[config.mk]
export PLATFORM = ihp-sg13g2
export DESIGN_NAME = bmp_pixel_rx
export DESIGN_NICKNAME = d
export VERILOG_FILES = /design/src/rtl/bmp_rx_pkg.sv /design/src/rtl/bmp_pixel_pack.sv /design/src/rtl/bmp_pixel_rx.sv
export SDC_FILE = /design/constraint.sdc
export NUM_CORES = 1
export LEC_CHECK = 0
export ABC_AREA = 1
export BUFFER_PORTS_ARGS = -buffer_cell sg13g2_buf_1
export CORE_MARGIN = 25
export CORE_UTILIZATION = 50
export DETAILED_ROUTE_END_ITERATION = 6
export PLACE_DENSITY = 0.67
export SLEW_MARGIN = 40
export SYNTH_ARGS = -nofsm -noshare
export SYNTH_HDL_FRONTEND = slang
export SYNTH_HIERARCHICAL = 1
export SYNTH_SLANG_ARGS = --single-unit
export TNS_END_PERCENT = 10
[constraint.sdc]
create_clock -name clk -period 3.9 [get_ports clk]
set_input_delay 0.78 -clock clk [delete_from_list [all_inputs] [get_ports clk]]
set_output_delay 0.78 -clock clk [all_outputs]
set_load 0.01 [all_outputs]
[src/rtl/bmp_rx_pkg.sv]
// Shared types and constants for the BMP pixel stream receiver.
package bmp_rx_pkg;

   localparam int unsigned MAX_CH_DEF = 4;
   localparam int unsigned CH_W       = 3;
   localparam int unsigned ERR_W      = 4;

   localparam int unsigned ERR_EOL_EARLY = 0;
   localparam int unsigned ERR_EOL_MISS  = 1;
   localparam int unsigned ERR_SOF       = 2;
   localparam int unsigned ERR_CFG       = 3;

   typedef enum logic [1:0] {
      ST_IDLE     = 2'd0,
      ST_WAIT_SOF = 2'd1,
      ST_RECV     = 2'd2,
      ST_DONE     = 2'd3
   } state_t;

   // 8-bit complement (255 - b) when inversion is enabled; no carry possible.
   function automatic logic [7:0] invert_byte(input logic [7:0] b, input logic inv);
      return inv ? (8'hFF - b) : b;
   endfunction

endpackage

[src/rtl/bmp_pixel_pack.sv]
// Assembles channel bytes into one pixel word and registers it for the write port.
module bmp_pixel_pack
   import bmp_rx_pkg::*;
#(
   parameter int unsigned MAX_CH = MAX_CH_DEF
) (
   input  logic                  clk,
   input  logic                  reset_n,
   input  logic                  i_clear,
   input  logic                  i_take,
   input  logic                  i_restart,
   input  logic                  i_emit,
   input  logic [7:0]            i_data,
   input  logic                  i_invert,
   input  logic [CH_W-1:0]       i_channel,
   output logic                  o_last_c,
   output logic [8*MAX_CH-1:0]   o_wr_data
);

   logic [CH_W-1:0]     r_ch_cnt;
   logic [8*MAX_CH-1:0] r_asm;
   logic [8*MAX_CH-1:0] r_wr_data;

   logic [CH_W-1:0]     w_eff_ch;
   logic [7:0]          w_byte;
   logic [8*MAX_CH-1:0] w_word;

   // A start-of-frame byte always lands in position 0 of an empty word.
   assign w_eff_ch  = i_restart ? '0 : r_ch_cnt;
   assign o_last_c  = (w_eff_ch == (i_channel - CH_W'(1)));
   assign w_byte    = invert_byte(i_data, i_invert);
   assign o_wr_data = r_wr_data;

   // Merge the incoming byte into the partially assembled word.
   always_comb begin
      w_word = i_restart ? '0 : r_asm;
      for (int k = 0; k < int'(MAX_CH); k++) begin
         if (CH_W'(k) == w_eff_ch) begin
            w_word[8*k +: 8] = w_byte;
         end
      end
   end

   // Byte counter, assembly register and output word register.
   always_ff @(posedge clk or negedge reset_n) begin
      if (!reset_n) begin
         r_ch_cnt  <= '0;
         r_asm     <= '0;
         r_wr_data <= '0;
      end else if (i_clear) begin
         r_ch_cnt  <= '0;
         r_asm     <= '0;
      end else if (i_take) begin
         if (i_emit) begin
            r_wr_data <= w_word;
            r_asm     <= '0;
            r_ch_cnt  <= '0;
         end else begin
            r_asm     <= w_word;
            r_ch_cnt  <= w_eff_ch + CH_W'(1);
         end
      end
   end

endmodule

[src/rtl/bmp_pixel_rx.sv]
// Byte-serial BMP pixel receiver: frame FSM, geometry counters and error tracking.
module bmp_pixel_rx
   import bmp_rx_pkg::*;
#(
   parameter int unsigned DIM_W  = 12,
   parameter int unsigned ADDR_W = 20,
   parameter int unsigned MAX_CH = MAX_CH_DEF
) (
   input  logic                  clk,
   input  logic                  reset_n,
   input  logic                  start,
   input  logic [DIM_W-1:0]      cfg_width,
   input  logic [DIM_W-1:0]      cfg_height,
   input  logic [CH_W-1:0]       cfg_channel,
   input  logic                  cfg_invert,
   input  logic                  s_valid,
   output logic                  s_ready,
   input  logic [7:0]            s_data,
   input  logic                  s_sof,
   input  logic                  s_eol,
   output logic                  wr_en,
   output logic [ADDR_W-1:0]     wr_addr,
   output logic [8*MAX_CH-1:0]   wr_data,
   output logic                  busy,
   output logic                  done,
   output logic [ERR_W-1:0]      err
);

   state_t            r_state;
   logic [DIM_W-1:0]  r_width;
   logic [DIM_W-1:0]  r_height;
   logic [CH_W-1:0]   r_channel;
   logic              r_invert;
   logic [DIM_W-1:0]  r_x;
   logic [DIM_W-1:0]  r_y;
   logic [ADDR_W-1:0] r_addr;
   logic [ADDR_W-1:0] r_base;
   logic [ADDR_W-1:0] r_wr_addr;
   logic              r_s_ready;
   logic              r_wr_en;
   logic              r_busy;
   logic              r_done;
   logic [ERR_W-1:0]  r_err;

   logic              w_acc;
   logic              w_take;
   logic              w_restart;
   logic              w_clear;
   logic              w_cfg_ok;
   logic              w_last_px;
   logic              w_x_end;
   logic              w_y_end;
   logic              w_line_end;
   logic              w_eol_early;
   logic              w_emit;
   logic              w_next_line;
   logic [DIM_W-1:0]  w_eff_x;
   logic [DIM_W-1:0]  w_eff_y;
   logic [ADDR_W-1:0] w_eff_addr;
   logic [ADDR_W-1:0] w_eff_base;
   logic [ADDR_W-1:0] w_next_base;

   // Handshake qualification; outside a frame only an sof byte is taken.
   assign w_acc     = s_valid & r_s_ready;
   assign w_restart = w_acc & s_sof;
   assign w_take    = w_acc & ((r_state == ST_RECV) | s_sof);
   assign w_clear   = (r_state == ST_IDLE) & start;
   assign w_cfg_ok  = (cfg_width != '0) && (cfg_height != '0) && (cfg_channel != '0) &&
                      (32'(cfg_channel) <= MAX_CH);

   // An sof byte is evaluated at the origin of a restarted frame.
   assign w_eff_x     = s_sof ? '0 : r_x;
   assign w_eff_y     = s_sof ? '0 : r_y;
   assign w_eff_addr  = s_sof ? '0 : r_addr;
   assign w_eff_base  = s_sof ? '0 : r_base;
   assign w_next_base = w_eff_base + ADDR_W'(r_width);

   assign w_x_end     = (w_eff_x == (r_width - DIM_W'(1)));
   assign w_y_end     = (w_eff_y == (r_height - DIM_W'(1)));
   assign w_line_end  = w_last_px & w_x_end;
   assign w_eol_early = s_eol & ~w_line_end;
   assign w_emit      = w_take & (w_last_px | s_eol);
   assign w_next_line = w_take & (w_line_end | s_eol);

   assign s_ready = r_s_ready;
   assign wr_en   = r_wr_en;
   assign wr_addr = r_wr_addr;
   assign busy    = r_busy;
   assign done    = r_done;
   assign err     = r_err;

   bmp_pixel_pack #(
      .MAX_CH (MAX_CH)
   ) u_pack (
      .clk       (clk),
      .reset_n   (reset_n),
      .i_clear   (w_clear),
      .i_take    (w_take),
      .i_restart (s_sof),
      .i_emit    (w_emit),
      .i_data    (s_data),
      .i_invert  (r_invert),
      .i_channel (r_channel),
      .o_last_c  (w_last_px),
      .o_wr_data (wr_data)
   );

   // Frame FSM with position counters, write strobe and sticky errors.
   always_ff @(posedge clk or negedge reset_n) begin
      if (!reset_n) begin
         r_state   <= ST_IDLE;
         r_width   <= '0;
         r_height  <= '0;
         r_channel <= '0;
         r_invert  <= 1'b0;
         r_x       <= '0;
         r_y       <= '0;
         r_addr    <= '0;
         r_base    <= '0;
         r_wr_addr <= '0;
         r_s_ready <= 1'b0;
         r_wr_en   <= 1'b0;
         r_busy    <= 1'b0;
         r_done    <= 1'b0;
         r_err     <= '0;
      end else begin
         r_wr_en <= 1'b0;
         r_done  <= 1'b0;
         case (r_state)
            ST_IDLE: begin
               if (start) begin
                  r_width   <= cfg_width;
                  r_height  <= cfg_height;
                  r_channel <= cfg_channel;
                  r_invert  <= cfg_invert;
                  r_x       <= '0;
                  r_y       <= '0;
                  r_addr    <= '0;
                  r_base    <= '0;
                  if (w_cfg_ok) begin
                     r_err     <= '0;
                     r_state   <= ST_WAIT_SOF;
                     r_s_ready <= 1'b1;
                     r_busy    <= 1'b1;
                  end else begin
                     r_err     <= ERR_W'(1) << ERR_CFG;
                     r_state   <= ST_DONE;
                  end
               end
            end
            ST_WAIT_SOF, ST_RECV: begin
               if (w_take) begin
                  r_state <= ST_RECV;
                  r_x     <= w_eff_x;
                  r_y     <= w_eff_y;
                  r_addr  <= w_eff_addr;
                  r_base  <= w_eff_base;
                  if (w_restart && (r_state == ST_RECV)) r_err[ERR_SOF] <= 1'b1;
                  if (w_line_end && !s_eol)              r_err[ERR_EOL_MISS] <= 1'b1;
                  if (w_eol_early)                       r_err[ERR_EOL_EARLY] <= 1'b1;
                  if (w_emit) begin
                     r_wr_en   <= 1'b1;
                     r_wr_addr <= w_eff_addr;
                  end
                  if (w_next_line) begin
                     r_x    <= '0;
                     r_y    <= w_eff_y + DIM_W'(1);
                     r_addr <= w_next_base;
                     r_base <= w_next_base;
                     if (w_y_end) begin
                        r_state   <= ST_DONE;
                        r_s_ready <= 1'b0;
                        r_busy    <= 1'b0;
                     end
                  end else if (w_last_px) begin
                     r_x    <= w_eff_x + DIM_W'(1);
                     r_addr <= w_eff_addr + ADDR_W'(1);
                  end
               end
            end
            ST_DONE: begin
               r_done  <= 1'b1;
               r_state <= ST_IDLE;
            end
            default: begin
               r_state <= ST_IDLE;
            end
         endcase
      end
   end

endmodule

[ihp-sg13g2_excerpts/config.mk]
# Some lines of ihp-sg13g2/config.mk
# A value set with ?= is a default, which the design's own settings replace.
export DONT_USE_CELLS += \
sg13g2_lgcp_1 \
sg13g2_sighold \
sg13g2_slgcp_1 \
sg13g2_dfrbp_2
export IO_PLACER_V ?= Metal2
export IO_PLACER_H ?= Metal3
export CORE_MARGIN ?= 17.5
export PLACE_DENSITY ?= 0.65
export MIN_ROUTING_LAYER    ?= Metal2
export MAX_ROUTING_LAYER    ?= Metal5
[ihp-sg13g2_excerpts/tech.lef]
# Some lines of ihp-sg13g2/lef/sg13g2_tech.lef
LAYER Metal1
  TYPE ROUTING ;
  DIRECTION HORIZONTAL ;
  PITCH 0.42 ;
  WIDTH 0.16 ;
END Metal1
LAYER Metal2
  TYPE ROUTING ;
  DIRECTION VERTICAL ;
  PITCH 0.48 ;
  WIDTH 0.20 ;
END Metal2
LAYER Metal3
  TYPE ROUTING ;
  DIRECTION HORIZONTAL ;
  PITCH 0.42 ;
  WIDTH 0.20 ;
END Metal3
LAYER Metal4
  TYPE ROUTING ;
  DIRECTION VERTICAL ;
  PITCH 0.48 ;
  WIDTH 0.20 ;
END Metal4
LAYER Metal5
  TYPE ROUTING ;
  DIRECTION HORIZONTAL ;
  PITCH 0.42 ;
  WIDTH 0.20 ;
END Metal5
# Some lines of ihp-sg13g2/lef/sg13g2_stdcell.lef
SITE CoreSite
  CLASS CORE ;
  SIZE 0.48 BY 3.78 ;
END CoreSite
[ihp-sg13g2_excerpts/setRC.tcl]
# Some lines of ihp-sg13g2/setRC.tcl
# kohm/um and pF/um, for estimates until the routed wires are extracted.
set_layer_rc -layer Metal2 -resistance 2.53519E-03 -capacitance 1.69121E-04
set_layer_rc -layer Metal3 -resistance 1.54329E-03 -capacitance 1.82832E-04
set_layer_rc -layer Metal4 -resistance 6.31424E-04 -capacitance 1.66454E-04
set_layer_rc -layer Metal5 -resistance 6.84051E-04 -capacitance 8.57431E-05
set_wire_rc -signal -resistance 2.07259E-03 -capacitance 1.73072E-04
set_wire_rc -clock -resistance 2.48603E-03 -capacitance 1.44812E-04
[ihp-sg13g2_excerpts/cells.lib]
/* Excerpt of the cell library that the flow read, with its values unchanged. Cells: for some kinds
   of gate, the type with the most instances after synthesis of run 1. Some cells of the worst setup
   path after layout of run 1 are included. Delay tables are given for some arcs of that path, cut
   to the rows and columns near its slews and loads. Of an arc's conditions, only those that set its
   delay on the path are kept. The other tables are samples, cut to their first index points.
   Everything else is left out. */
/* ihp-sg13g2/lib/sg13g2_stdcell_typ_1p20V_25C.lib */
library (sg13g2_stdcell_typ_1p20V_25C) {
  delay_model : table_lookup;
  capacitive_load_unit (1,pf);
  leakage_power_unit : "1pW";
  time_unit : "1ns";
  voltage_unit : "1V";
  nom_temperature : 25;
  nom_voltage : 1.2;
  operating_conditions (sg13g2_stdcell_typ_1p20V_25C) {
    process : 1;
    temperature : 25;
    voltage : 1.2;
  }
  power_lut_template (POWER_7x7ds1) {
    variable_1 : input_transition_time;
    variable_2 : total_output_net_capacitance;
  }
  lu_table_template (TIMING_DELAY_7x7ds1) {
    variable_1 : input_net_transition;
    variable_2 : total_output_net_capacitance;
  }
  power_lut_template (passive_POWER_7x1ds1) {
    variable_1 : input_transition_time;
  }
  cell (sg13g2_a21oi_1) {
    area : 9.072;
    pin (Y) {
      direction : "output";
      function : "!((A1*A2)+B1)";
      timing () {
        related_pin : "B1";
        timing_sense : negative_unate;
        timing_type : combinational;
        when : "(A1 * !A2)";
        cell_rise (TIMING_DELAY_7x7ds1) {
          index_1 ("0.0186, 0.0966, 0.174");
          index_2 ("0.001, 0.0234, 0.039");
          values ( \
            "0.0442518, 0.177882, 0.26846", \
            "0.0714742, 0.213119, 0.303945", \
            "0.0880628, 0.246723, 0.338496" \
          );
        }
      }
    }
    pin (A1) {
      direction : "input";
      capacitance : 0.00301392;
    }
    pin (A2) {
      direction : "input";
      capacitance : 0.00304949;
    }
    pin (B1) {
      direction : "input";
      capacitance : 0.00287829;
    }
  }
  cell (sg13g2_buf_1) {
    area : 7.2576;
    pin (X) {
      direction : "output";
      function : "A";
      timing () {
        related_pin : "A";
        timing_sense : positive_unate;
        timing_type : combinational;
        cell_fall (TIMING_DELAY_7x7ds1) {
          index_1 ("0.0186, 0.0966");
          index_2 ("0.0234, 0.039");
          values ( \
            "0.107891, 0.142774", \
            "0.142136, 0.177085" \
          );
        }
      }
    }
    pin (A) {
      direction : "input";
      capacitance : 0.00226339;
    }
  }
  cell (sg13g2_dfrbpq_1) {
    area : 48.9888;
    cell_leakage_power : 510.516;
    pin (Q) {
      direction : "output";
      function : "IQ";
    }
    pin (CLK) {
      direction : "input";
      capacitance : 0.00276968;
      internal_power () {
        rise_power (passive_POWER_7x1ds1) {
          index_1 ("0.0186, 0.0966, 0.174");
          values ( \
            "0.0110468, 0.0106605, 0.0106869" \
          );
        }
      }
    }
    pin (D) {
      direction : "input";
      capacitance : 0.00141962;
    }
    pin (RESET_B) {
      direction : "input";
      capacitance : 0.00508666;
    }
    ff (IQ,IQN) {
      clear : "RESET_B'";
      clocked_on : "CLK";
      next_state : "D";
    }
  }
  cell (sg13g2_inv_1) {
    area : 5.4432;
    cell_leakage_power : 63.0032;
    pin (Y) {
      direction : "output";
      function : "!(A)";
    }
    pin (A) {
      direction : "input";
      capacitance : 0.00286745;
    }
  }
  cell (sg13g2_inv_4) {
    area : 10.8864;
    pin (Y) {
      direction : "output";
      function : "!(A)";
      timing () {
        related_pin : "A";
        timing_sense : negative_unate;
        timing_type : combinational;
        cell_rise (TIMING_DELAY_7x7ds1) {
          index_1 ("0.0186, 0.0966, 0.174");
          index_2 ("0.001, 0.0936, 0.156");
          values ( \
            "0.01671, 0.0844096, 0.127816", \
            "0.031066, 0.126824, 0.17191", \
            "0.0379709, 0.16034, 0.210845" \
          );
        }
      }
    }
    pin (A) {
      direction : "input";
      capacitance : 0.0112211;
    }
  }
  cell (sg13g2_nand2_1) {
    area : 7.2576;
    cell_leakage_power : 81.2456;
    pin (Y) {
      direction : "output";
      function : "!(A*B)";
      timing () {
        related_pin : "A";
        timing_sense : negative_unate;
        timing_type : combinational;
        cell_fall (TIMING_DELAY_7x7ds1) {
          index_1 ("0.0186, 0.0966");
          index_2 ("0.001, 0.0234");
          values ( \
            "0.0301493, 0.124142", \
            "0.0529312, 0.165599" \
          );
        }
      }
      internal_power () {
        related_pin : "B";
        rise_power (POWER_7x7ds1) {
          index_1 ("0.0186, 0.0966, 0.174");
          index_2 ("0.001, 0.0234, 0.039");
          values ( \
            "0.00191815, 0.00206323, 0.00203896", \
            "0.00176814, 0.00192937, 0.00193448", \
            "0.00188254, 0.00186873, 0.00190522" \
          );
        }
      }
    }
    pin (A) {
      direction : "input";
      capacitance : 0.00288593;
    }
    pin (B) {
      direction : "input";
      capacitance : 0.00297812;
    }
  }
  cell (sg13g2_nor2_1) {
    area : 7.2576;
    pin (Y) {
      direction : "output";
      function : "!(A+B)";
      timing () {
        related_pin : "B";
        timing_sense : negative_unate;
        timing_type : combinational;
        cell_rise (TIMING_DELAY_7x7ds1) {
          index_1 ("0.0186, 0.0966, 0.174");
          index_2 ("0.001, 0.0234");
          values ( \
            "0.0354437, 0.167884", \
            "0.0583183, 0.203188", \
            "0.0706742, 0.236449" \
          );
        }
      }
    }
    pin (A) {
      direction : "input";
      capacitance : 0.00304068;
    }
    pin (B) {
      direction : "input";
      capacitance : 0.00291906;
    }
  }
  cell (sg13g2_o21ai_1) {
    area : 9.072;
    cell_leakage_power : 126.64;
    pin (Y) {
      direction : "output";
      function : "!((A1+A2)*B1)";
    }
    pin (A1) {
      direction : "input";
      capacitance : 0.00337155;
    }
    pin (A2) {
      direction : "input";
      capacitance : 0.0033406;
    }
    pin (B1) {
      direction : "input";
      capacitance : 0.00320963;
    }
  }
}
# Cells and area after synthesis of run 1, for the excerpt's cell types
[synth_cells_by_type]
columns = ["cell", "n", "total_area_um2"]
rows = [
  ["nand2_1", 400, 2903.0],
  ["dfrbpq_1", 188, 9209.9],
  ["inv_1", 134, 729.4],
  ["o21ai_1", 118, 1070.5],
  ["nor2_1", 87, 631.4],
  ["a21oi_1", 55, 499.0],
  ["buf_1", 44, 319.3],
  ["inv_4", 3, 32.7],
  ["other types (25)", 362, 4123.6],
  ["all cells", 1391, 19518.8],
]

# Cell delays on the worst setup path of the routed design of run 1
# Extracted parasitics: loads include the wires, and delays are computed at the effective capacitance, not at the whole load.
[layout_path_start]
path_type = "input port to flip-flop"
port_arrival_ns = 0.7800
[layout_arcs]
columns = ["cell", "pins", "edges", "wire_delay_in_ns", "input_transition_ns", "fanout", "output_load_pF", "arc_delay_ns", "t_out_ns"]
rows = [
  ["buf_1", "A->X", "fall->fall", 0.0002, 0.0003, 4, 0.0276, 0.1092, 0.8893],
  ["inv_4", "A->Y", "fall->rise", 0.0001, 0.0913, 3, 0.0137, 0.0429, 0.9324],
  ["nand2_2", "A->Y", "rise->fall", 0.0001, 0.0334, 5, 0.0234, 0.0827, 1.0151],
  ["nor2_1", "B->Y", "fall->rise", 0.0002, 0.0849, 1, 0.0026, 0.0653, 1.0806],
  ["nor2b_1", "B_N->Y", "rise->rise", 0.0000, 0.0529, 1, 0.0036, 0.1016, 1.1823],
  ["nor2_1", "A->Y", "rise->fall", 0.0000, 0.0537, 1, 0.0045, 0.0465, 1.2288],
  ["nor2_1", "B->Y", "fall->rise", 0.0000, 0.0309, 2, 0.0155, 0.1262, 1.3550],
  ["nand3_1", "C->Y", "rise->fall", 0.0003, 0.1428, 4, 0.0155, 0.1875, 1.5428],
  ["nor2_1", "B->Y", "fall->rise", 0.0002, 0.1521, 2, 0.0068, 0.1088, 1.6518],
  ["nand2_1", "A->Y", "rise->fall", 0.0000, 0.0925, 3, 0.0161, 0.1271, 1.7790],
  ["nor2_2", "B->Y", "fall->rise", 0.0002, 0.1106, 3, 0.0136, 0.1013, 1.8804],
  ["nand2_2", "A->Y", "rise->fall", 0.0001, 0.0847, 3, 0.0142, 0.0795, 1.9600],
  ["(+6 left out)", "--", "--", "--", "--", "--", "--", "--", "--"],
  ["nand2_1", "A->Y", "rise->fall", 0.0000, 0.0558, 2, 0.0081, 0.0735, 2.7170],
  ["nor3_1", "C->Y", "fall->rise", 0.0000, 0.0739, 2, 0.0149, 0.1988, 2.9158],
  ["nand2_2", "A->Y", "rise->fall", 0.0003, 0.2182, 3, 0.0137, 0.1085, 3.0246],
  ["nor2_2", "B->Y", "fall->rise", 0.0001, 0.0811, 2, 0.0099, 0.0788, 3.1035],
  ["nand2_2", "A->Y", "rise->fall", 0.0000, 0.0660, 3, 0.0103, 0.0635, 3.1670],
  ["nor2_1", "B->Y", "fall->rise", 0.0001, 0.0489, 3, 0.0111, 0.1060, 3.2731],
  ["nor2_1", "B->Y", "rise->fall", 0.0001, 0.1126, 1, 0.0036, 0.0551, 3.3283],
  ["a21oi_1", "B1->Y", "fall->rise", 0.0000, 0.0382, 1, 0.0036, 0.0670, 3.3953],
  ["nand2_1", "A->Y", "rise->fall", 0.0000, 0.0588, 1, 0.0036, 0.0540, 3.4494],
  ["nand2_1", "B->Y", "fall->rise", 0.0000, 0.0542, 1, 0.0036, 0.0465, 3.4959],
  ["nand2_1", "A->Y", "rise->fall", 0.0000, 0.0424, 1, 0.0036, 0.0488, 3.5447],
  ["nand2_1", "A->Y", "fall->rise", 0.0000, 0.0505, 1, 0.0021, 0.0348, 3.5795],
]
[layout_capture]
arrival_time_ns = 3.5796
required_time_ns = 4.1653
slack_ns = 0.5857

==> results of run 1 <==
-- sequential cells by signal, indices dropped and copies added (netlist names) --
signal and cells:
r_addr 20, r_x 12, busy 1, r_invert 1
u_pack/r_ch_cnt 3, err 4, wr_addr 20, wr_en 1
r_state 2, r_y 12, r_channel 3, u_pack/r_asm 32
r_width 12, u_pack/o_wr_data 32, r_height 12, r_base 20
done 1
-- cells by family after synthesis --
logic type                after synthesis
and+or+nand+nor                       728
AOI/OAI and AO/OA                     200
buffers and inverters                 200
DFF                                   188
xor gates and xnor gates               56
muxes                                  19
-- stage by stage --
step,utilization,hold slack [ns],std cells
finish,0.579,0.285,1592
global route,0.579,0.302,1592
CTS,0.579,0.290,1592
detailed placement,0.539,0.281,1539
global placement,0.539,0.278,1539
floorplan,-,0.268,1391
-- cells in the mapped netlist (11+ instances only) --
cell        n  area (µm²)
a22oi_1    14         152
nand4_1    13         142
nand3_1   131        1190
dfrbpq_1  188        9210
nor3_1     19         172
nand2_1   400        2900
xnor2_1    47         682
a21o_1     13         165
o21ai_1   118        1070
buf_1      44         319
nor2_1     87         631
a21oi_1    55         499
mux2_1     19         345
nor2_2     11         120
nand2_2    22         240
inv_1     134         729
-- power breakdown --
| part | switching, W | internal, W |
|---|---|---|
| registers | 0.000211 | 0.00333 |
| logic | 0.00124 | 0.000647 |
| clock network | 0.000606 | 0.00122 |
-- metal layers --
metal | track usage | share of wire | vias up
Metal1 | - | - | 5041
Metal2 | 0.198 | 0.48 | 4391
Metal3 | 0.153 | 0.49 | 194
Metal4 | 0.000984 | 0.027 | 2
Metal5 | 0 | 0.00033 | -
-- final timing paths --
check / end / slack (ns) / depth (start not counted)
setup / recovery: r_addr[19] / 0.59 / 30
hold / removal: wr_addr[16] / 0.29 / 2
setup reg to reg: r_addr[19] / 0.81 / 29
hold reg to reg: wr_addr[16] / 0.29 / 2
max in group asynchronous: r_base[16] / 2.41 / 4
min in group asynchronous: u_pack/o_wr_data[18] / 0.88 / 2
-- worst max-delay path: cells and delay by family --
family / cells / cell delay (ns)
AND/OR/NAND/NOR: 27 / 2.60
AO/OA/AOI/OAI: 1 / 0.07
buffers and inverters: 2 / 0.15
-- area by class of cell --
class	instances	area, µm²	share of cell area
clock buffer	49	1500	0.0684
sequential	188	9210	0.419
inverter	140	784	0.0357
timing repair buffer	208	1510	0.0688
multi-input combinational	1003	8950	0.407
clock inverter	4	21.8	0.000990
==> results.md, run 1 <==
- Root cell of the clock tree: buf_8
- Syn avg cell area: 14.0 µm²
- Slew Viols, Final: 0
- Pwr Total: 0.00726 W
- Wire length of the first global-routing pass: 63700 µm
- Setup Fix Bufs, Post-CTS: 0
- Leak pwr: 1100 nW
- Max Clk Rate: 302 MHz
- Clock Skews: 0.0115 ns
- Ports: 102
- YS warnings: 4
- Final Setup Violations: 0
- Clock-pin slew on the worst setup and hold paths: 0.03 ns
- GP Congestion: 0.513
- Post-cts sizing count: 0
- Via Count: 9628
- Initial Utilization: 0.514
- Number of global-route vias before repair: 9920
- Final instance area: 22000 µm²
- Unique masters post-synth: 33
- DP HPWL: 31200 µm
- Status: finished, violations left
- Fillers: 2110
- Commonest non-fill, non-tap cells in the layout: nand2_1 (400), buf_1 (207), dfrbpq_1 (188), inv_1 (138), nand3_1 (131)
- Startpoint types: input port
- CTS tree: built
- Max-fanout violation count: 1
- Tcrit/Tclk final: 0.850
- CP arrival: 3.58 ns
- Metal3 WL post-DR: 19500 µm
- CTS HTree Levels: 5
- Simple-gate portion of the synthesized area: 0.303
- Worst Path Required: 4.17 ns
- Grt total ovfl: 0
- CP Capture Type: flop
- Antenna Nets Post-Route: 0
- Syn nets: 1433
- Routed wire length: 39900 µm
- Hold Startpoint: wr_addr[16]
- Mapped Area: 19500 µm²
- Well-Tap Cells: 0
- Skew-Pair Late Insertion Delay: 0.38 ns
- Failing checks: fanout limit
- Hold_buf cts: 0
- CP peak stage delay: 0.20 ns
- Critical Path Source: s_sof
- Core region area: 37900 µm²
- Setup_tns: 0 ns
- Routed len/inst: 25.0 µm
- FP Rows: 51
- Post-synthesis sequential area ratio: 0.472
- DRT Metal2 WL: 19300 µm
- CTS Sinks: 188
- Slowest CP cell: nor3_1
- Post-synthesis xor/xnor area fraction: 0.0416
- Tot GR Track Use: 0.0867
- First-pass DRT Iterations: 4
- Mux share of post-synthesis cell area: 0.0177
- Setup WS pre-CTS: 0.259 ns
- Starting DRC count in detailed routing: 411
- Antenna cell count: 0
- Worst Path Class, Setup: in2reg
- Final Hold Fails: 0
- Largest net degree at the start of global routing: 17
- RSZ-0062 raised after global routing: false
- Pwr dens: 330 nW/µm²
- Cells after Synth: 1391
- Antenna violations before repair: 0
- Area grow syn2layout: 12.6%
- Num CTS Buffers: 49
- Buffers on Ports: 101
- Reg2reg start: u_pack/r_ch_cnt[1]
- Die Span Y: 248 µm
- # DRC: 0
- Prevailing post-synth register cell: dfrbpq_1
- Routed wl Metal4: 1070 µm
- Die width: 248 µm
- CP max FO: 5
- Final #Nets: 1632
- Seq cells post-synth: 188
- VDD IR-drop max: 17.2 mV
- Total die area: 61300 µm²
- DP Area: 20500 µm²
- Post-synthesis compound-gate area fraction: 0.0966
- Vias per inst: 6.05
- Clk buf depth: 3
- Most common cell after layout, fill and taps aside: nand2_1
- Min-delay worst type: reg2reg
- Headroom to the max-slew limit: 0.835
- Main combinational cell family by area after synthesis: simple AND/OR/NAND/NOR gates
- Final worst slack: 0.586 ns
- Maxcap violations: 0
- Worst slew pin tran: 0.414 ns
- Share of post-route cells with drive strength above 1: 0.0603
- Tmin final: 3.31 ns
- CP dominant cell by count: nor2_1
No activity file was read; power rests on OpenSTA's default activity.
==> run 2, diff against run 1 <==
- PLACE_DENSITY: 0.67 -> 0.7
- clock period: 3.9 -> 3 ns (I/O delays scaled with it)
==> run 2 against run 1 <==
Effect of this change: the run still ends with fanout limit unresolved; clock-buffer cell count is the same; global-route usage decreased by 0.11 points; clock skew is 0.012 ns higher; register-to-register slack worse by 0.37 ns; critical path depth is 1 lower; worst setup slack got worse by 0.25 ns; clock power grew 30%; total power grew 31%; sequential power increased by 30%; critical path type unchanged.
==> results.md, run 2 (synthesis results as in run 1) <==
- Well-Tap Cells: 0 (unchanged)
- Area grow syn2layout: 14.5% (was 12.6%)
- Setup WS pre-CTS: -0.0678 ns (was 0.259 ns)
- Initial Utilization: 0.514 (unchanged)
- CP Capture Type: flop (unchanged)
- Failing checks: fanout limit (unchanged)
- Fin util: 0.589 (was 0.579)
- Antenna violations before repair: 0 (unchanged)
- Total die area: 61300 µm² (unchanged)
- VDD IR-drop max: 11.0 mV (was 17.2 mV)
- CTS Sinks: 188 (unchanged)
- Startpoint types: input port (unchanged)
- Max-fanout violation count: 1 (unchanged)
- Hold Crit Depth: 2 (unchanged)
- DP Area: 20800 µm² (was 20500 µm²)
- Tmin final: 2.66 ns
- Skew-Pair Late Insertion Delay: 0.39 ns (was 0.38 ns)
- DRT Metal2 WL: 19200 µm (was 19300 µm)
- Routed len/inst: 24.4 µm (was 25.0 µm)
- Worst slew pin tran: 0.385 ns (was 0.414 ns)
- Setup_tns: 0 ns (unchanged)
- Max Clk Rate: 376 MHz
- Num CTS Buffers: 49 (unchanged)
- Leak pwr: 1080 nW (was 1100 nW)
- FP Rows: 51 (unchanged)
- Worst Path Required: 3.26 ns (was 4.17 ns)
- Status: finished, violations left (unchanged)
- Post-cts sizing count: 0 (unchanged)
- Core region area: 37900 µm² (unchanged)
- Via Count: 9701 (was 9628)
- RSZ-0062 raised after global routing: false (unchanged)
- CTS HTree Levels: 5 (unchanged)
- Routed wire length: 39800 µm (was 39900 µm)
- First-pass DRT Iterations: 5 (was 4)
- Worst Reg-to-Reg Cells: 29 (unchanged)
- Final Hold Fails: 0 (unchanged)
- GP Congestion: 0.538 (was 0.513)
- Hold Slack: 0.284 ns (was 0.285 ns)
- Slowest CP cell: nand3b_1 (was nor3_1)
- Final instance area: 22300 µm² (was 22000 µm²)
- Commonest non-fill, non-tap cells in the layout: nand2_1 (400), buf_1 (232), dfrbpq_1 (184), inv_1 (138), nand3_1 (131) (was nand2_1 (400), buf_1 (207), dfrbpq_1 (188), inv_1 (138), nand3_1 (131))
- CTS tree: built (unchanged)
- # DRC: 0 (unchanged)
- Pwr dens: 425 nW/µm² (was 330 nW/µm²)
- Maxcap violations: 0 (unchanged)
- Final worst slack: 0.338 ns (was 0.586 ns)
- Routed wl Metal4: 1050 µm (was 1070 µm)
- Clk buf depth: 3 (unchanged)
- Antenna cell count: 0 (unchanged)
- Die width: 248 µm (unchanged)
- Tot GR Track Use: 0.0857 (was 0.0867)
- Worst Path Class, Setup: in2reg (unchanged)
- Share of post-route cells with drive strength above 1: 0.0700 (was 0.0603)
- Buffers on Ports: 101 (unchanged)
- Setup Fix Bufs, Post-CTS: 0 (unchanged)
- CP peak stage delay: 0.15 ns (was 0.20 ns)
- Ports: 102 (unchanged)
- Grt total ovfl: 0 (unchanged)
- Antenna Nets Post-Route: 0 (unchanged)
- R2R Setup Slk: 0.44 ns (was 0.81 ns)
- Root cell of the clock tree: buf_8 (unchanged)
- Vias per inst: 5.96 (was 6.05)
- Top routing layer in use: Metal5 (unchanged)
- Headroom to the max-slew limit: 0.846 (was 0.835)
- Hold_buf cts: 0 (unchanged)
- Die Span Y: 248 µm (unchanged)
- Most common cell after layout, fill and taps aside: nand2_1 (unchanged)
- Min-delay worst type: reg2reg (unchanged)
- Slew Viols, Final: 0 (unchanged)
- Final Setup Violations: 0 (unchanged)
- CP arrival: 2.92 ns (was 3.58 ns)
- CP max FO: 5 (unchanged)
- Final #Nets: 1669 (was 1632)
- Number of global-route vias before repair: 9958 (was 9920)
- Clock Skews: 0.0234 ns (was 0.0115 ns)
- Largest net degree at the start of global routing: 17 (unchanged)
- Clock-pin slew on the worst setup and hold paths: 0.03 ns (about the same)
- Wire length of the first global-routing pass: 63300 µm (was 63700 µm)
- Metal3 WL post-DR: 19500 µm (about the same)
- Starting DRC count in detailed routing: 485 (was 411)
- DP HPWL: 31400 µm (was 31200 µm)
- Tcrit/Tclk final: 0.887
-- run 2: cell types whose count changed in the layout (fill, tap and decap cells not counted), moves of 3 or more --
cell,previous run,this run
buf_1,207,232
buf_2,1,9
dfrbpq_1,188,184
dfrbpq_2,0,4
buf_8,33,36
-- run 2: worst max-delay path: cells and delay by family --
kind            cells  cell delay [ns]
compound gates      1             0.07
simple gates       26             2.03
buf+inv             1             0.13
xor+xnor            1             0.11
-- run 2: path summary, 6_finish.rpt --
kind                                     from                    to
min in group asynchronous             reset_n  u_pack/o_wr_data[17]
hold reg to reg                   wr_addr[16]           wr_addr[16]
setup / recovery                        s_sof            r_addr[19]
max in group asynchronous             reset_n           wr_addr[13]
hold / removal                    wr_addr[16]           wr_addr[16]
setup reg to reg           u_pack/r_ch_cnt[1]            r_addr[19]
-- run 2: stage by stage --
step,total power [W],instances
after floorplan,0.00626,1391
after global placement,0.00709,1575
after detailed placement,0.00714,1576
after CTS,0.00952,1629
after global routing,0.00999,1629
final,0.00948,1629
-- run 2: final cells by class --
type                            count  area (µm²)
Clock buffer                       49        1500
Multi-Input combinational cell   1003        8960
Sequential cell                   188        9220
Fill cell                        2089       15600
Timing Repair Buffer              245        1850
Inverter                          140         784
Clock inverter                      4        21.8
-- run 2: per-layer routing --
metal   vias to the layer above  GRT usage
Metal3                      191      0.151
Metal2                     4384      0.196
Metal5                        -          0
Metal4                        2   0.000141
Metal1                     5124          -
-- run 2: where the power goes --
group	internal [W]	switching, W	total (W)
registers	0.00433	0.000281	0.00461
logic	0.000886	0.00161	0.00250
clock network	0.00159	0.000785	0.00237
total	0.00681	0.00268	0.00948
==> run 3, diff against run 2 <==
- SYNTH_HIERARCHICAL: 1 -> unset
==> run 3 against run 2 <==
Effect of this change: first-iteration DRC count decreased by 27%; flip-flop and latch count unchanged; critical endpoint is now r_y[11]; the flow still finishes with violations (fanout limit); worst hold slack improved by 0.0042 ns; total power decreased by 39%; largest power group unchanged; synthesized area decreased by 3.5%; sequential share of layout area increased by 1.3 points.
==> results.md, run 3 <==
- Num CTS Buffers: 49 (unchanged)
- Antenna cell count: 0 (unchanged)
- Synth area leader: dfrbpq_1 (unchanged)
- Final #Nets: 1548 (was 1669)
- Status: finished, violations left (unchanged)
- Maxcap violations: 0 (unchanged)
- Die Span Y: 244 µm (was 248 µm)
- Top post-synthesis cells by count: dfrbpq_1 (188), nand2_1 (182), inv_1 (172) (was nand2_1 (400), dfrbpq_1 (188), inv_1 (134))
- Die width: 244 µm (was 248 µm)
- Skew-Pair Late Insertion Delay: 0.38 ns (was 0.39 ns)
- Clk buf depth: 3 (unchanged)
- Core region area: 36600 µm² (was 37900 µm²)
- Share of post-route cells with drive strength above 1: 0.0531 (was 0.0700)
- Buffers on Ports: 101 (unchanged)
- Grt total ovfl: 0 (unchanged)
- CTS HTree Levels: 5 (unchanged)
- Slew Viols, Final: 0 (unchanged)
- Antenna violations before repair: 0 (unchanged)
- Antenna Nets Post-Route: 0 (unchanged)
- DRT Metal2 WL: 18200 µm (was 19200 µm)
- RSZ-0062 raised after global routing: false (unchanged)
- Failing checks: fanout limit (unchanged)
- CTS Sinks: 188 (unchanged)
- Post-synthesis sequential area ratio: 0.489 (was 0.472)
- Unique masters post-synth: 32 (was 33)
- Setup Fix Bufs, Post-CTS: 0 (unchanged)
- Routed len/inst: 24.5 µm (was 24.4 µm)
- CP arrival: 2.78 ns (was 2.92 ns)
- Startpoint types: flop (was input port)
- Final instance area: 21600 µm² (was 22300 µm²)
- Crit path cell chain: nor2_2, nand4_1, nor3_2, nand3_1, nor2_1, nand2_1, nand2_1, nand2_1, nor2_1, nand3_1, nand2_1, nand3_1, nor3_2, nand4_1, o21ai_1, nand3_1, o21ai_1
- Leak pwr: 1060 nW (was 1080 nW)
- CP peak stage delay: 0.26 ns (was 0.15 ns)
- Post-cts sizing count: 0 (unchanged)
- Max Clk Rate: 394 MHz (was 376 MHz)
- Min-delay worst type: reg2reg (unchanged)
- CP top delay family: simple AND/OR/NAND/NOR gates (unchanged)
- WP buf/inv: 0 (was 1)
- Number of global-route vias before repair: 9061 (was 9958)
- Ports: 102 (unchanged)
- Syn nets: 1318 (was 1433)
- Area grow syn2layout: 14.8% (was 14.5%)
- Setup_tns: 0 ns (unchanged)
- Metal3 WL post-DR: 17800 µm (was 19500 µm)
- Tot GR Track Use: 0.0828 (was 0.0857)
- Tmin final: 2.54 ns (was 2.66 ns)
- CTS tree: built (unchanged)
- Clock-pin slew on the worst setup and hold paths: 0.03 ns (about the same)
- Routed wl Metal4: 988 µm (was 1050 µm)
- Syn avg cell area: 14.8 µm² (was 14.0 µm²)
- Tcrit/Tclk final: 0.847 (was 0.887)
- Top post-synthesis cells by area: dfrbpq_1 (49%), o21ai_1 (7.9%), nand2_1 (7.0%) (was dfrbpq_1 (47%), nand2_1 (15%), nand3_1 (6.1%))
- VDD IR-drop max: 14.6 mV (was 11.0 mV)
- Root cell of the clock tree: buf_8 (unchanged)
- Well-Tap Cells: 0 (unchanged)
- Most common cell after layout, fill and taps aside: buf_1 (was nand2_1)
- Worst slew pin tran: 0.325 ns (was 0.385 ns)
- YS warnings: 1 (was 4)
- Clock Skews: 0.00682 ns (was 0.0234 ns)
- Routed wire length: 36900 µm (was 39800 µm)
- CP max FO: 5 (unchanged)
- Max-fanout violation count: 1 (unchanged)
- DP Area: 20100 µm² (was 20800 µm²)
- Largest net degree at the start of global routing: 17 (unchanged)
- Commonest non-fill, non-tap cells in the layout: buf_1 (229), dfrbpq_1 (188), nand2_1 (182), inv_1 (176), o21ai_1 (163) (was nand2_1 (400), buf_1 (232), dfrbpq_1 (184), inv_1 (138), nand3_1 (131))
- Slowest CP cell: nand4_1 (was nand3b_1)
- Total die area: 59600 µm² (was 61300 µm²)
- Prevailing post-synth register cell: dfrbpq_1 (unchanged)
- Worst Path Class, Setup: reg2reg (was in2reg)
- Via Count: 9021 (was 9701)
- Mapped Area: 18800 µm² (was 19500 µm²)
- Cells after Synth: 1276 (was 1391)
- GP Congestion: 0.520 (was 0.538)
- Initial Utilization: 0.515 (was 0.514)
- Seq cells post-synth: 188 (unchanged)
- Pwr Total: 0.00577 W (was 0.00948 W)
- Worst Path Required: 3.24 ns (was 3.26 ns)
- Pwr dens: 267 nW/µm² (was 425 nW/µm²)
- # DRC: 0 (unchanged)
- Headroom to the max-slew limit: 0.870 (was 0.846)
- Yosys top cell area share: 0.489 (was 0.472)
- DP HPWL: 29000 µm (was 31400 µm)
- FP Rows: 50 (was 51)
- Most numerous cell in the Yosys netlist: dfrbpq_1 (was nand2_1)
- First-pass DRT Iterations: 5 (unchanged)
- Final Setup Violations: 0 (unchanged)
- CP Capture Type: flop (unchanged)
- Hold_buf cts: 0 (unchanged)
- Fillers: 1944 (was 2089)
- Final Hold Fails: 0 (unchanged)
- Starting DRC count in detailed routing: 355 (was 485)
- Wire length of the first global-routing pass: 58100 µm (was 63300 µm)
- Vias per inst: 5.98 (was 5.96)
-- run 3: kinds of logic after synthesis --
family / Yosys count / share of synthesized area
AND/OR/NAND/NOR: 502 / 0.220
XOR/XNOR: 46 / 0.0355
flip-flops: 188 / 0.489
buffers and inverters: 233 / 0.0786
multiplexers: 54 / 0.0520
AO/OA/AOI/OAI: 253 / 0.125
-- run 3: tightest hold or removal path, stage by stage (launching register included) --
cell,delay (ns)
dfrbpq_1,0.18
a21oi_1,0.05
nor2_1,0.03
-- run 3: final cells by class --
cell class                 count  area (µm²)  area share
clock buffer                  49        1500      0.0696
clock inverter                 4        21.8     0.00101
inverter                     175         985      0.0456
multi-input combinational    855        8140       0.377
sequential                   188        9210       0.426
timing repair buffer         237        1750      0.0812
-- run 3: per-layer routing --
| metal | part of all wire | track usage |
|---|---|---|
| Metal4 | 0.027 | 0.000953 |
| Metal2 | 0.49 | 0.191 |
| Metal3 | 0.48 | 0.143 |
| Metal5 | 0 | 0 |
-- run 3: per-stage QoR --
stage                      util  std cells  setup WS, ns  hold slack, ns
after CTS                 0.591       1508         0.479           0.291
after floorplan               -       1276         0.518           0.271
final                     0.591       1508         0.460           0.289
after detailed placement  0.550       1455         0.131           0.277
after global placement    0.550       1455         0.189           0.273
after global routing      0.591       1508        0.0975           0.307
-- run 3: path summary, 6_finish.rpt --
path                                  from         endpoint  slack [ns]  cells past startpoint
worst min-delay path                err[2]           err[2]        0.29                      2
worst max register to register  r_width[0]          r_y[11]        0.46                     17
worst max-delay path            r_width[0]          r_y[11]        0.46                     17
min in group asynchronous          reset_n     r_height[11]        0.52                      1
worst min register to register      err[2]           err[2]        0.29                      2
max in group asynchronous          reset_n  u_pack.r_asm[6]        1.70                      5
-- run 3: power by group --
part           total [W]  internal (W)  switching (W)
Clock            0.00238       0.00159       0.000792
Combinational   0.000195     0.0000617       0.000134
Sequential       0.00320       0.00320              0
Total            0.00577       0.00485       0.000925
